==> config.mk <==
export PLATFORM = ihp-sg13g2
export DESIGN_NAME = alu_result_fifo
export DESIGN_NICKNAME = d
export VERILOG_FILES = /design/src/rtl/alu_pkg.sv /design/src/rtl/alu_res_fifo_mem.sv /design/src/rtl/alu_result_fifo.sv
export SDC_FILE = /design/constraint.sdc
export NUM_CORES = 1
export LEC_CHECK = 0
export BUFFER_PORTS_ARGS = -buffer_cell sg13g2_buf_2
export CAP_MARGIN = 20
export CORE_UTILIZATION = 40
export DETAILED_ROUTE_END_ITERATION = 12
export GPL_TIMING_DRIVEN = 0
export SYNTH_ARGS = -nofsm -noshare
export SYNTH_HDL_FRONTEND = slang
export SYNTH_HIERARCHICAL = 1
export SYNTH_SLANG_ARGS = --single-unit
==> constraint.sdc <==
create_clock -name clk -period 1.2 [get_ports clk]
set_input_delay 0.24 -clock clk [delete_from_list [all_inputs] [get_ports clk]]
set_output_delay 0.24 -clock clk [all_outputs]
set_load 0.02 [all_outputs]
==> src/rtl/alu_pkg.sv <==
// Shared types and field layout for the ALU result path.
// The output byte is {1'b0, sel, cout, zero, y}; the stored entry drops the pad bit.
package alu_pkg;

  localparam int ALU_W = 3;
  localparam int SEL_W = 2;
  localparam int OUT_W = 8;

  localparam int Y_LSB    = 0;
  localparam int ZERO_BIT = 3;
  localparam int COUT_BIT = 4;
  localparam int SEL_LSB  = 5;

  typedef struct packed {
    logic [SEL_W-1:0] sel;
    logic             cout;
    logic             zero;
    logic [ALU_W-1:0] y;
  } alu_entry_t;

  function automatic alu_entry_t make_entry(
    input logic [ALU_W-1:0] y,
    input logic             cout,
    input logic [SEL_W-1:0] sel
  );
    alu_entry_t e;
    e.sel  = sel;
    e.cout = cout;
    e.zero = (y == '0);
    e.y    = y;
    return e;
  endfunction

  function automatic logic [OUT_W-1:0] pack_out(input alu_entry_t e);
    logic [OUT_W-1:0] d;
    d                       = '0;
    d[Y_LSB +: ALU_W]       = e.y;
    d[ZERO_BIT]             = e.zero;
    d[COUT_BIT]             = e.cout;
    d[SEL_LSB +: SEL_W]     = e.sel;
    return d;
  endfunction

endpackage

==> src/rtl/alu_res_fifo_mem.sv <==
// Entry storage for the result FIFO: one synchronous write port, asynchronous read.
// Contents are not reset; the top masks the read data whenever the FIFO is empty.
module alu_res_fifo_mem
  import alu_pkg::*;
#(
  parameter int DEPTH = 4,
  parameter int PTR_W = $clog2(DEPTH)
) (
  input  logic             clk,
  input  logic             wr_en,
  input  logic [PTR_W-1:0] wr_addr,
  input  alu_entry_t       wr_data,
  input  logic [PTR_W-1:0] rd_addr,
  output alu_entry_t       rd_data
);

  alu_entry_t mem [DEPTH];

  always_ff @(posedge clk) begin
    if (wr_en) begin
      mem[wr_addr] <= wr_data;
    end
  end

  assign rd_data = mem[rd_addr];

endmodule

==> src/rtl/alu_result_fifo.sv <==
// First-word-fall-through buffer for tagged ALU results, with a saturating
// carry counter and a sticky drop flag for results the full FIFO had to refuse.
module alu_result_fifo
  import alu_pkg::*;
#(
  parameter int DEPTH = 4,
  parameter int CNT_W = 8
) (
  input  logic                     clk,
  input  logic                     rst,
  input  logic                     in_valid,
  output logic                     in_ready,
  input  logic [ALU_W-1:0]         in_y,
  input  logic                     in_cout,
  input  logic [SEL_W-1:0]         in_sel,
  output logic                     out_valid,
  input  logic                     out_ready,
  output logic [OUT_W-1:0]         out_data,
  output logic [$clog2(DEPTH):0]   count,
  output logic [CNT_W-1:0]         carry_cnt,
  output logic                     drop,
  input  logic                     clr_stats
);

  localparam int PTR_W = $clog2(DEPTH);

  localparam logic [PTR_W-1:0] PTR_ONE  = PTR_W'(1);
  localparam logic [PTR_W:0]   CNT_ONE  = (PTR_W+1)'(1);
  localparam logic [PTR_W:0]   FULL_CNT = (PTR_W+1)'(DEPTH);
  localparam logic [CNT_W-1:0] STAT_ONE = CNT_W'(1);
  localparam logic [CNT_W-1:0] STAT_MAX = '1;

  logic [PTR_W-1:0] wr_ptr;
  logic [PTR_W-1:0] rd_ptr;
  logic [PTR_W:0]   count_q;
  logic [CNT_W-1:0] carry_q;
  logic             drop_q;

  logic             push;
  logic             pop;
  alu_entry_t       wr_entry;
  alu_entry_t       rd_entry;

  // Both handshakes depend only on registered occupancy, so out_ready never
  // reaches in_ready combinationally; a full FIFO refuses even when popping.
  assign in_ready  = (count_q != FULL_CNT);
  assign out_valid = (count_q != '0);
  assign push      = in_valid & in_ready;
  assign pop       = out_valid & out_ready;

  assign wr_entry  = make_entry(in_y, in_cout, in_sel);

  alu_res_fifo_mem #(
    .DEPTH (DEPTH),
    .PTR_W (PTR_W)
  ) u_mem (
    .clk     (clk),
    .wr_en   (push),
    .wr_addr (wr_ptr),
    .wr_data (wr_entry),
    .rd_addr (rd_ptr),
    .rd_data (rd_entry)
  );

  always_ff @(posedge clk or posedge rst) begin
    if (rst) begin
      wr_ptr  <= '0;
      rd_ptr  <= '0;
      count_q <= '0;
    end else begin
      if (push) begin
        wr_ptr <= wr_ptr + PTR_ONE;
      end
      if (pop) begin
        rd_ptr <= rd_ptr + PTR_ONE;
      end
      case ({push, pop})
        2'b10:   count_q <= count_q + CNT_ONE;
        2'b01:   count_q <= count_q - CNT_ONE;
        default: count_q <= count_q;
      endcase
    end
  end

  // clr_stats wins over a same-cycle increment or drop event.
  always_ff @(posedge clk or posedge rst) begin
    if (rst) begin
      carry_q <= '0;
      drop_q  <= 1'b0;
    end else if (clr_stats) begin
      carry_q <= '0;
      drop_q  <= 1'b0;
    end else begin
      if (push && in_cout && (carry_q != STAT_MAX)) begin
        carry_q <= carry_q + STAT_ONE;
      end
      if (in_valid && !in_ready) begin
        drop_q <= 1'b1;
      end
    end
  end

  assign out_data  = out_valid ? pack_out(rd_entry) : '0;
  assign count     = count_q;
  assign carry_cnt = carry_q;
  assign drop      = drop_q;

endmodule

# After elaboration in Yosys (flattened, before gate mapping)
# Memory sizes are Yosys's and may differ from the RTL's.
# Index checks and enable logic that the tools add are counted.
# word_totals
output_inout_bits	22
ram_bits	28
ff_bits	16
wordCells	34
inputBits	11
mem_count	1
# mem_list
name	depth	width	rd	rd_clocked_by_memory_dff	wr	line_no	text
u_mem.mem	4	7	1	0	1	alu_res_fifo_mem.sv:17	alu_entry_t mem [DEPTH];
# classes
add_sub_neg	5
bitwise	2
n_reduce_logical	9
n_mux	8
n_eq_ne	4
# op_table
op	count
$mux 8	2
$add 8x1->8 const B	1
$ne 8x8->1 const B	1
$mux 7	1
$pmux 3 s2	1
$reduce_bool 2->1	3
$add 2x1->2 const B	2
$mux 1	4
$add 3x1->3 const B	1
$logic_and 1x1->1	3
$logic_not 3->1	1
$ne 3x3->1 const B	1
$reduce_bool 3->1	1
$sub 3x1->3 const B	1
$and 1x1->1	2
$eq 2x1->1 const B	1
$eq 2x2->1 const B	1
$logic_not 1->1	1

# Depth between registers and ports, before layout
# Gate-level depths: netlist of the first run.
# depth
word_depth	6
depth_mapped	8
depth_no_buf	7

# Cells and area by module
# Netlist of the first run, hierarchy kept.
# by_module_without_submodules
module	seq_area_each_um2	n_inst	cells_each	area_each_um2
alu_res_fifo_mem	1371.7	1	74	2255.3
alu_result_fifo	783.8	1	99	1645.6

# Least setup slack after synthesis of the first run
# OpenSTA, ideal clock, no wires.
# synth_path
path_type	reg2reg
startpoint	register count_q[0], in the netlist count[0]
endpoint	memory u_mem/mem[0][3] (netlist name)
arrival_ns	1.216
path_stages_with_launch	9
path_buffers	1
period_less_slack_ns	1.338
path_slack_ns	-0.138
setup_ns	0.122
t_required_ns	1.078
cell_sequence	dfrbpq_1 -> buf_8 -> nor2_2 -> nand2_1 -> nand2_1 -> inv_1 -> inv_4 -> nor3_2 -> mux2_1
# synth_between
elab_chain_len	4
# synth_lines
item	line_no	text
from (decl)	alu_result_fifo.sv:35	logic [PTR_W:0] count_q;
from (signal assigned)	alu_result_fifo.sv:78	2'b10: count_q <= count_q + CNT_ONE;
from (signal assigned)	alu_result_fifo.sv:79	2'b01: count_q <= count_q - CNT_ONE;
from (signal assigned)	alu_result_fifo.sv:80	default: count_q <= count_q;
$ne 3x3->1	alu_result_fifo.sv:46	assign in_ready = (count_q != FULL_CNT);
net in_ready	alu_result_fifo.sv:12	output logic in_ready,
$and 1x1->1	alu_result_fifo.sv:48	assign push = in_valid & in_ready;
net push	alu_result_fifo.sv:39	logic push;
$mux 1	alu_res_fifo_mem.sv:20	if (wr_en) begin
$mux 1 (implied by the code)	alu_res_fifo_mem.sv:21	mem[wr_addr] <= wr_data;
to (decl)	alu_res_fifo_mem.sv:17	
# The timed path passes the listed nets, and every way through them passes these cells.

==> out/metrics.csv, run 1 <==
metric,value,unit
run status,finished clean,
routed vias,1468,
cts hold-fix bufs,0,
I/O pin count,33,
RSZ-0062 raised after global routing,true,
Post-DP HPWL,4520,µm
clock sinks,44,
DP Area,0.00442,mm²
syn avg cell area,22.5,µm²
final wirelength,6400,µm
final hold vios,0,
CP Launch Type,register,
YS warnings,4,
Die Y,134,µm
area of all placed cells without fillers,0.00490,mm²
post-synthesis register bit count,44,
area grow syn2layout,25.7,%
clock latency at the later pin of the worst-skew pair,230,ps
dpl ws,-294,ps
max_slew headroom,90.2,%
critical path data required time,960,ps
Tmin final,1160,ps
"Cell Count, Final, Fillers Out",260,
Metal4 wire length,67,µm
GP Congestion,0.455,
Worst Hold Class,in2reg,
Num CTS Buffers,9,
achievable clock frequency,859,MHz
Clock Path Buffers,2,
vias in the first global route,1551,
Worst Tran Pin Value,246,ps
WHS,178,ps
PnR Total Power,5.98,mW
"Arr. time, crit path",920,ps
clk_skew,6.93,ps
worst setup margin,35.7,ps
clock root cell,buf_4,
Starting Density,42.0,%
top area cells in the synthesized netlist,"dfrbpq_1 55%, mux2_1 14%, mux4_1 6.8%",
antenna-violating nets left,0,
cell row count,25,
first-pass GRT wire length,9850,µm
FF+latch area,0.00216,mm²
Worst R2R Setup Slack,90,ps
cell accounting for the most synthesized area,dfrbpq_1,
Multi-input gate area,0.00158,mm²
max-fanout violation count,0,
Main synth FF type,dfrbpq_1,
Worst Path Buf+Inv,2,
endpoints failing setup,0,
total track usage,5.13,%
wire per inst,24.6,µm
synth cell count leaders,"44 x dfrbpq_1, 31 x mux2_1, 10 x nor2b_1",
Die ar.,0.0179,mm²
Power Density,1220,mW/mm²
layout cell share with drive strength beyond 1,26.9,%
DR DRC count,0,
WS Path Type,reg2out,
Metal3 wire len,2950,µm
"CTS clk-pin slew, worst paths",50,ps
fin crit share,97.0,%
Max VDD drop,10.5,mV
largest delay contributor family on the critical path,multiplexers,
MaxCap Viol Count,0,
port buffer count,30,
CTS tree,done,
ant diodes,0,
GR Overflow Total,0,
post-synth top area share,55.3,%
largest fanout on the critical path,7,
Inst Count DP,236,
# fillers,512,
fin util,52.7,%
CP max stage cell,mux4_1,
vias per cell,5.65,
Max Slew Vio Count,0,
die width,134,µm
Leak Pwr,307,nW
"slowest stage delay, CP",220,ps
Yosys cell types,30,
largest net degree at the start of global routing,9,
initial detailed-routing violation count,94,
"Seq/Total Area, Yosys",55.3,%
fin nets,266,
wl on Metal2,3380,µm
worst path cell trace,buf_16 -> mux4_1 -> nor2b_2 -> buf_8,
Well Taps,0,
Critical Path End Type,output pin,
TritonRoute pass-1 iters,4,
post-synthesis instance total,173,
Core Region,0.00930,mm²
Synth Cell Area,0.00390,mm²
setup TNS,0,ps
H-Tree Depth,3,
initial antenna violation count,0,
cell with the most instances after synthesis,dfrbpq_1,
## cell usage in the layout (no fill, tap or decap), drive strengths merged
cell and instances:
a21oi 9, a221oi 2, a22oi 2, and3 1, and4 3, buf 64
dfrbpq 44, inv 14, mux2 31, mux4 7, nand2 5, nand2b 2
nand3 7, nand4 4, nor2 8, nor2b 10, nor3 8, nor4 1
o21ai 3, tiehi 28, tielo 1, xnor2 6
## worst paths after layout
kind / start / end / cells past startpoint
setup / recovery: rd_ptr[0] / out_data[6] / 4
hold / removal: clr_stats / carry_cnt[1] / 2
setup reg to reg: count[0] / u_mem/mem[1][6] / 10
hold reg to reg: drop / drop / 2
max in group asynchronous: rst / carry_cnt[1] / 4
min in group asynchronous: rst / drop / 2
## cell type report
class / count / area share [%]
Buffer: 7 / 3.22
Clock buffer: 12 / 3.11
Clock inverter: 4 / 0.444
Inverter: 10 / 1.37
Multi-Input combinational cell: 109 / 32.3
Sequential cell: 44 / 44.1
Tie cell: 29 / 4.29
Timing Repair Buffer: 45 / 11.2
## per-layer routing
metal	track usage [%]	part of all wire [%]	vias up
Metal1	-	-	799
Metal2	12.6	53	651
Metal3	8.41	46	18
Metal4	0	1.0	0
Metal5	0	0	-
## what timing repair did
item / 4_1_cts / 5_1_grt
resized for setup: 13 / 17
pin swaps: 3 / 3
setup buffers: 6 / 3
setup endpoints to repair: 39 / 39
## flip-flops by register name, indices dropped and copies added, names as in the netlist
register and flops:
carry_cnt 8, count 3, drop 1, rd_ptr 2, u_mem/mem 28, wr_ptr 2
## where the power goes
group | total, mW | switching [mW] | internal, mW
Sequential | 3.04 | 0.236 | 2.80
Clock | 0.655 | 0.341 | 0.314
Combinational | 2.29 | 0.811 | 1.48
Total | 5.98 | 1.39 | 4.59
## logic make-up (layout without fill, tap and decap cells)
family / after synthesis / in the layout / synth area share, %
AOI/OAI and AO/OA: 16 / 16 / 4.09
xor gates and xnor gates: 6 / 6 / 2.23
buffers and inverters: 18 / 78 / 4.56
DFF: 44 / 44 / 55.3
muxes: 38 / 38 / 21.3
other: 2 / 29 / 0.372
and+or+nand+nor: 49 / 49 / 12.2
Power figures use the tool's default switching activity.
==> inputs of run 2 (changes only) <==
--- a/config.mk
+++ b/config.mk
@@ -10,6 +10,7 @@
 export CORE_UTILIZATION = 40
 export DETAILED_ROUTE_END_ITERATION = 12
 export GPL_TIMING_DRIVEN = 0
+export PLACE_DENSITY = 0.69
 export SYNTH_ARGS = -nofsm -noshare
 export SYNTH_HDL_FRONTEND = slang
 export SYNTH_HIERARCHICAL = 1
==> out/metrics.csv, run 2 (synthesis results as in run 1) <==
metric,value,unit,change
run status,finished clean,,unchanged
"Arr. time, crit path",920,ps,about the same
vias per cell,5.57,,was 5.65
"commonest non-fill, non-tap cell in the layout",dfrbpq_1,,unchanged
WS Path Type,reg2out,,unchanged
ant diodes,0,,unchanged
final wirelength,6450,µm,was 6400 µm
Post-DP HPWL,4610,µm,was 4520 µm
worst path cell trace,buf_16 -> mux4_1 -> nor2b_2 -> buf_8,,unchanged
clk_skew,3.29,ps,was 6.93 ps
first-pass GRT wire length,10100,µm,was 9850 µm
fin crit share,96.6,%,was 97.0%
initial detailed-routing violation count,55,,was 94
Well Taps,0,,unchanged
CP Launch Type,register,,unchanged
Multi-input gate area,0.00157,mm²,was 0.00158 mm²
die width,134,µm,unchanged
Clock Path Buffers,2,,unchanged
Num CTS Buffers,9,,unchanged
port buffer count,30,,unchanged
Worst Path Buf+Inv,2,,unchanged
clock latency at the later pin of the worst-skew pair,230,ps,about the same
TritonRoute pass-1 iters,4,,unchanged
endpoints failing setup,0,,unchanged
CTS tree,done,,unchanged
largest fanout on the critical path,7,,unchanged
Die Y,134,µm,unchanged
RSZ-0062 raised after global routing,true,,unchanged
clock sinks,44,,unchanged
dpl ws,-324,ps,was -294 ps
final hold vios,0,,unchanged
antenna-violating nets left,0,,unchanged
wire per inst,24.7,µm,was 24.6 µm
Tmin final,1160,ps,about the same
max-fanout violation count,0,,unchanged
# fillers,508,,was 512
initial antenna violation count,0,,unchanged
routed vias,1454,,was 1468
DR DRC count,0,,unchanged
Critical Path End Type,output pin,,unchanged
"CTS clk-pin slew, worst paths",40,ps,was 50 ps
Core Region,0.00930,mm²,unchanged
Max VDD drop,7.99,mV,was 10.5 mV
worst setup margin,41.3,ps,was 35.7 ps
max_slew headroom,89.9,%,was 90.2%
"slowest stage delay, CP",220,ps,about the same
Worst Tran Pin Value,252,ps,was 246 ps
achievable clock frequency,863,MHz,was 859 MHz
Power Density,1200,mW/mm²,was 1220 mW/mm²
H-Tree Depth,3,,unchanged
largest net degree at the start of global routing,9,,unchanged
vias in the first global route,1562,,was 1551
max reg flops,28,,unchanged
total track usage,5.18,%,was 5.13%
largest delay contributor family on the critical path,multiplexers,,unchanged
WHS,178,ps,about the same
Worst Hold Class,in2reg,,unchanged
Max Slew Vio Count,0,,unchanged
Starting Density,42.0,%,unchanged
cell row count,25,,unchanged
area grow syn2layout,25.0,%,was 25.7%
Die ar.,0.0179,mm²,unchanged
clock root cell,buf_4,,unchanged
MaxCap Viol Count,0,,unchanged
setup TNS,0,ps,unchanged
critical path data required time,960,ps,about the same
Reg with most FFs,u_mem/mem,,unchanged
layout cell share with drive strength beyond 1,26.4,%,was 26.9%
fin nets,267,,was 266
I/O pin count,33,,unchanged
Leak Pwr,309,nW,was 307 nW
FF+latch area,0.00216,mm²,unchanged
CP max stage cell,mux4_1,,unchanged
GP Congestion,0.453,,was 0.455
GR Overflow Total,0,,unchanged
"commonest non-fill, non-tap cells in the layout","40 x dfrbpq_1, 31 x mux2_1, 28 x buf_2, 28 x tiehi, 14 x buf_1",,"was 40 x dfrbpq_1, 31 x mux2_1, 28 x tiehi, 24 x buf_2, 14 x buf_1"
==> run 2: area by class of cell <==
class | count | share of cell area [%]
Buffer | 6 | 2.75
Clock buffer | 12 | 3.13
Clock inverter | 4 | 0.446
Inverter | 10 | 1.34
Multi-Input combinational cell | 109 | 32.2
Sequential cell | 44 | 44.3
Tie cell | 29 | 4.32
Timing Repair Buffer | 47 | 11.5
==> run 2: metrics by stage <==
stage / utilization, % / cell area, µm² / cells / total power, mW
5_1_grt: 52.4 / 4880 / 261 / 6.17
3_3_place_gp: 47.1 / 4380 / 230 / 4.78
3_5_place_dp: 47.6 / 4420 / 236 / 4.84
2_1_floorplan: - / 4110 / 200 / 4.33
4_1_cts: 51.7 / 4810 / 258 / 5.79
6_report: 52.4 / 4880 / 261 / 5.87
==> run 2: worst paths after layout <==
kind / to / from / depth (start not counted) / slack [ps]
max: out_data[2] / rd_ptr[0] / 4 / 40
max reg2reg: u_mem/mem[1][6] / count[2] / 9 / 80
min: drop / clr_stats / 2 / 180
min reg2reg: drop / drop / 2 / 290
max in group asynchronous: wr_ptr[1] / rst / 3 / 680
min in group asynchronous: count[2] / rst / 3 / 480
==> run 2: layer usage <==
layer   track usage (%)  vias up  wire length (µm)
Metal1                -      801                 -
Metal2             13.6      639              3750
Metal3             7.79       12              2650
Metal4                0        2                52
Metal5                0        -                 0
==> run 2: power by group <==
group	internal (mW)	switching [mW]	total, mW
registers	2.80	0.243	3.04
clock network	0.314	0.328	0.641
logic	1.39	0.799	2.19
==> run 2: repair_timing <==
action,in CTS,in global routing
endpoints found under the setup margin,41,26
setup buffers,8,3
pin swaps,3,3
gates resized for setup,19,7
hold buffers,0,0
endpoints found under the hold margin,0,0
==> inputs of run 3 (changes only) <==
--- a/config.mk
+++ b/config.mk
@@ -5,12 +5,13 @@
 export SDC_FILE = /design/constraint.sdc
 export NUM_CORES = 1
 export LEC_CHECK = 0
+export ABC_AREA = 1
 export BUFFER_PORTS_ARGS = -buffer_cell sg13g2_buf_2
 export CAP_MARGIN = 20
 export CORE_UTILIZATION = 40
 export DETAILED_ROUTE_END_ITERATION = 12
 export GPL_TIMING_DRIVEN = 0
-export PLACE_DENSITY = 0.69
+export PLACE_DENSITY = 0.68
 export SYNTH_ARGS = -nofsm -noshare
 export SYNTH_HDL_FRONTEND = slang
 export SYNTH_HIERARCHICAL = 1
==> out/metrics.csv, run 3 <==
metric,value,unit,change
run status,finished with violations,,was finished clean
failing checks,negative setup slack,,
fin crit share,105,%,was 96.6%
Post-DP HPWL,6010,µm,was 4610 µm
initial antenna violation count,0,,unchanged
layout cell share with drive strength beyond 1,25.6,%,was 26.4%
"CTS clk-pin slew, worst paths",40,ps,about the same
Main synth FF type,dfrbpq_1,,unchanged
post-synthesis register bit count,44,,unchanged
die width,138,µm,was 134 µm
top area cells in the synthesized netlist,"dfrbpq_1 51%, nand2_1 23%, nand3_1 5.8%",,"was dfrbpq_1 55%, mux2_1 14%, mux4_1 6.8%"
Tmin final,1260,ps,was 1160 ps
ant diodes,0,,unchanged
WHS,206,ps,was 178 ps
largest delay contributor family on the critical path,simple AND/OR/NAND/NOR gates,,was multiplexers
fin nets,416,,was 267
"commonest non-fill, non-tap cells in the layout","119 x nand2_1, 38 x dfrbpq_1, 30 x buf_2, 28 x tiehi, 27 x nand3_1",,"was 40 x dfrbpq_1, 31 x mux2_1, 28 x buf_2, 28 x tiehi, 14 x buf_1"
setup TNS,-380,ps,was 0 ps
# fillers,579,,was 508
fin util,54.3,%,was 52.4%
largest net degree at the start of global routing,9,,unchanged
max reg flops,28,,unchanged
synth cell count leaders,"135 x nand2_1, 44 x dfrbpq_1, 27 x nand3_1",,"was 44 x dfrbpq_1, 31 x mux2_1, 10 x nor2b_1"
post-synth top area share,50.8,%,was 55.3%
CP max stage cell,dfrbpq_2,,was mux4_1
syn avg cell area,13.9,µm²,was 22.5 µm²
CTS tree,done,,unchanged
wire per inst,21.0,µm,was 24.7 µm
Well Taps,0,,unchanged
"Arr. time, crit path",1020,ps,was 920 ps
Worst Tran Pin Value,313,ps,was 252 ps
Worst Path Buf+Inv,3,,was 2
RSZ-0062 raised after global routing,true,,unchanged
CP Launch Type,register,,unchanged
"Cell Count, Final, Fillers Out",407,,was 261
area grow syn2layout,29.1,%,was 25.0%
mux contribution to synthesized area,0,%,was 21.3%
GR Overflow Total,0,,unchanged
Inst Count DP,371,,was 236
clock root cell,buf_4,,unchanged
final wirelength,8560,µm,was 6450 µm
dpl ws,-201,ps,was -324 ps
achievable clock frequency,794,MHz,was 863 MHz
Yosys cell types,24,,was 30
Die Y,138,µm,was 134 µm
Synth Cell Area,0.00424,mm²,was 0.00390 mm²
"slowest stage delay, CP",230,ps,was 220 ps
first-pass GRT wire length,13200,µm,was 10100 µm
"Seq/Total Area, Yosys",50.8,%,was 55.3%
Critical Path End Type,output pin,,unchanged
Clock Path Buffers,2,,unchanged
YS warnings,4,,unchanged
GP Congestion,0.464,,was 0.453
initial detailed-routing violation count,172,,was 55
final hold vios,0,,unchanged
antenna-violating nets left,0,,unchanged
XOR/XNOR Fraction of Synth Area,2.05,%,was 2.23%
critical path data required time,960,ps,about the same
Reg with most FFs,u_mem/mem,,unchanged
worst path cell trace,buf_8 -> buf_16 -> nand2_1 -> nand2_1 -> nor2b_1 -> nor2_1 -> nor2b_1 -> buf_2,,was buf_16 -> mux4_1 -> nor2b_2 -> buf_8
MaxCap Viol Count,0,,unchanged
WS Path Type,reg2out,,unchanged
vias in the first global route,2142,,was 1562
area of all placed cells without fillers,0.00548,mm²,was 0.00488 mm²
clock sinks,44,,unchanged
Die ar.,0.0190,mm²,was 0.0179 mm²
cell row count,26,,was 25
clk_skew,4.52,ps,was 3.29 ps
routed vias,2176,,was 1454
cell accounting for the most synthesized area,dfrbpq_1,,unchanged
H-Tree Depth,3,,unchanged
Core Region,0.0101,mm²,was 0.00930 mm²
port buffer count,30,,unchanged
clock latency at the later pin of the worst-skew pair,230,ps,about the same
worst setup margin,-59.5,ps,was 41.3 ps
cell with the most instances after synthesis,nand2_1,,was dfrbpq_1
I/O pin count,33,,unchanged
Starting Density,42.0,%,about the same
PnR Total Power,6.25,mW,was 5.87 mW
largest family of logic cells by synthesized area,simple AND/OR/NAND/NOR gates,,was multiplexers
DR DRC count,0,,unchanged
simple-gate share of the synthesized area,41.1,%,was 12.2%
largest fanout on the critical path,8,,was 7
Leak Pwr,318,nW,was 309 nW
total track usage,6.20,%,was 5.18%
Compound-Gate Fraction of Synth Area,1.11,%,was 4.09%
Power Density,1140,mW/mm²,was 1200 mW/mm²
DP Area,0.00478,mm²,was 0.00442 mm²
cts hold-fix bufs,0,,unchanged
"commonest non-fill, non-tap cell in the layout",nand2_1,,was dfrbpq_1
TritonRoute pass-1 iters,4,,unchanged
vias per cell,5.35,,was 5.57
post-synthesis instance total,305,,was 173
Max Slew Vio Count,0,,unchanged
Max VDD drop,14.9,mV,was 7.99 mV
endpoints failing setup,7,,was 0
Num CTS Buffers,9,,unchanged
Worst Hold Class,in2reg,,unchanged
max-fanout violation count,0,,unchanged
max_slew headroom,87.5,%,was 89.9%
-- run 3: changes by cell type after synthesis, moves of 2 or more --
cell	before	now
a21oi_1	9	2
a221oi_1	2	0
and4_1	2	0
buf_1	4	2
inv_1	8	18
mux2_1	31	0
mux4_1	7	0
nand2_1	5	135
nand2_2	0	2
nand3_1	7	27
nand4_1	4	2
nor2_1	7	21
nor2b_1	10	23
nor3_1	5	7
-- run 3: where the power goes --
group / internal (mW) / switching [mW] / total [mW]
registers: 2.78 / 0.270 / 3.05
clock network: 0.286 / 0.338 / 0.624
logic: 1.29 / 1.28 / 2.57
total: 4.36 / 1.88 / 6.25
-- run 3: path summary, 6_finish.rpt --
kind / start / to / slack (ps) / cells past startpoint
max: rd_ptr[0] / out_data[3] / -60 / 8
min: in_sel[1] / u_mem/mem[1][6] / 210 / 3
max reg2reg: carry_cnt[0] / carry_cnt[1] / 30 / 7
min reg2reg: rd_ptr[1] / rd_ptr[1] / 290 / 1
max in group asynchronous: rst / carry_cnt[4] / 390 / 4
min in group asynchronous: rst / carry_cnt[5] / 240 / 2
-- run 3: worst min-delay path: stages --
cell and delay (ps):
buf_2 80, nand2_1 40, nand2_1 40
-- run 3: layout make-up --
type                       count  area [µm²]  area share, %
multi-input combinational    232        2000           36.6
clock buffer                   9         131           2.38
buffer                         6        99.8           1.82
tie                           29         210           3.84
timing repair buffer          63         717           13.1
sequential                    44        2170           39.5
inverter                      20         129           2.35
clock inverter                 4        21.8          0.397
-- run 3: repair_timing --
action | in CTS | in global routing
hold endpoints to repair | 0 | 0
resized for setup | 43 | 24
setup buffers | 9 | 15
pin swaps | 8 | 9
endpoints found under the setup margin | 43 | 42
-- run 3: per-layer routing --
metal	routed length, µm	up-vias	GRT usage (%)
Metal1	-	1155	-
Metal2	4920	951	16.6
Metal3	3370	66	9.20
Metal5	11	-	0
Metal4	254	4	0
-- run 3: cells by family after synthesis --
family / count (synthesis)
AOI/OAI and AO/OA: 5
xor gates and xnor gates: 6
buffers and inverters: 27
DFF: 44
other: 2
and+or+nand+nor: 221
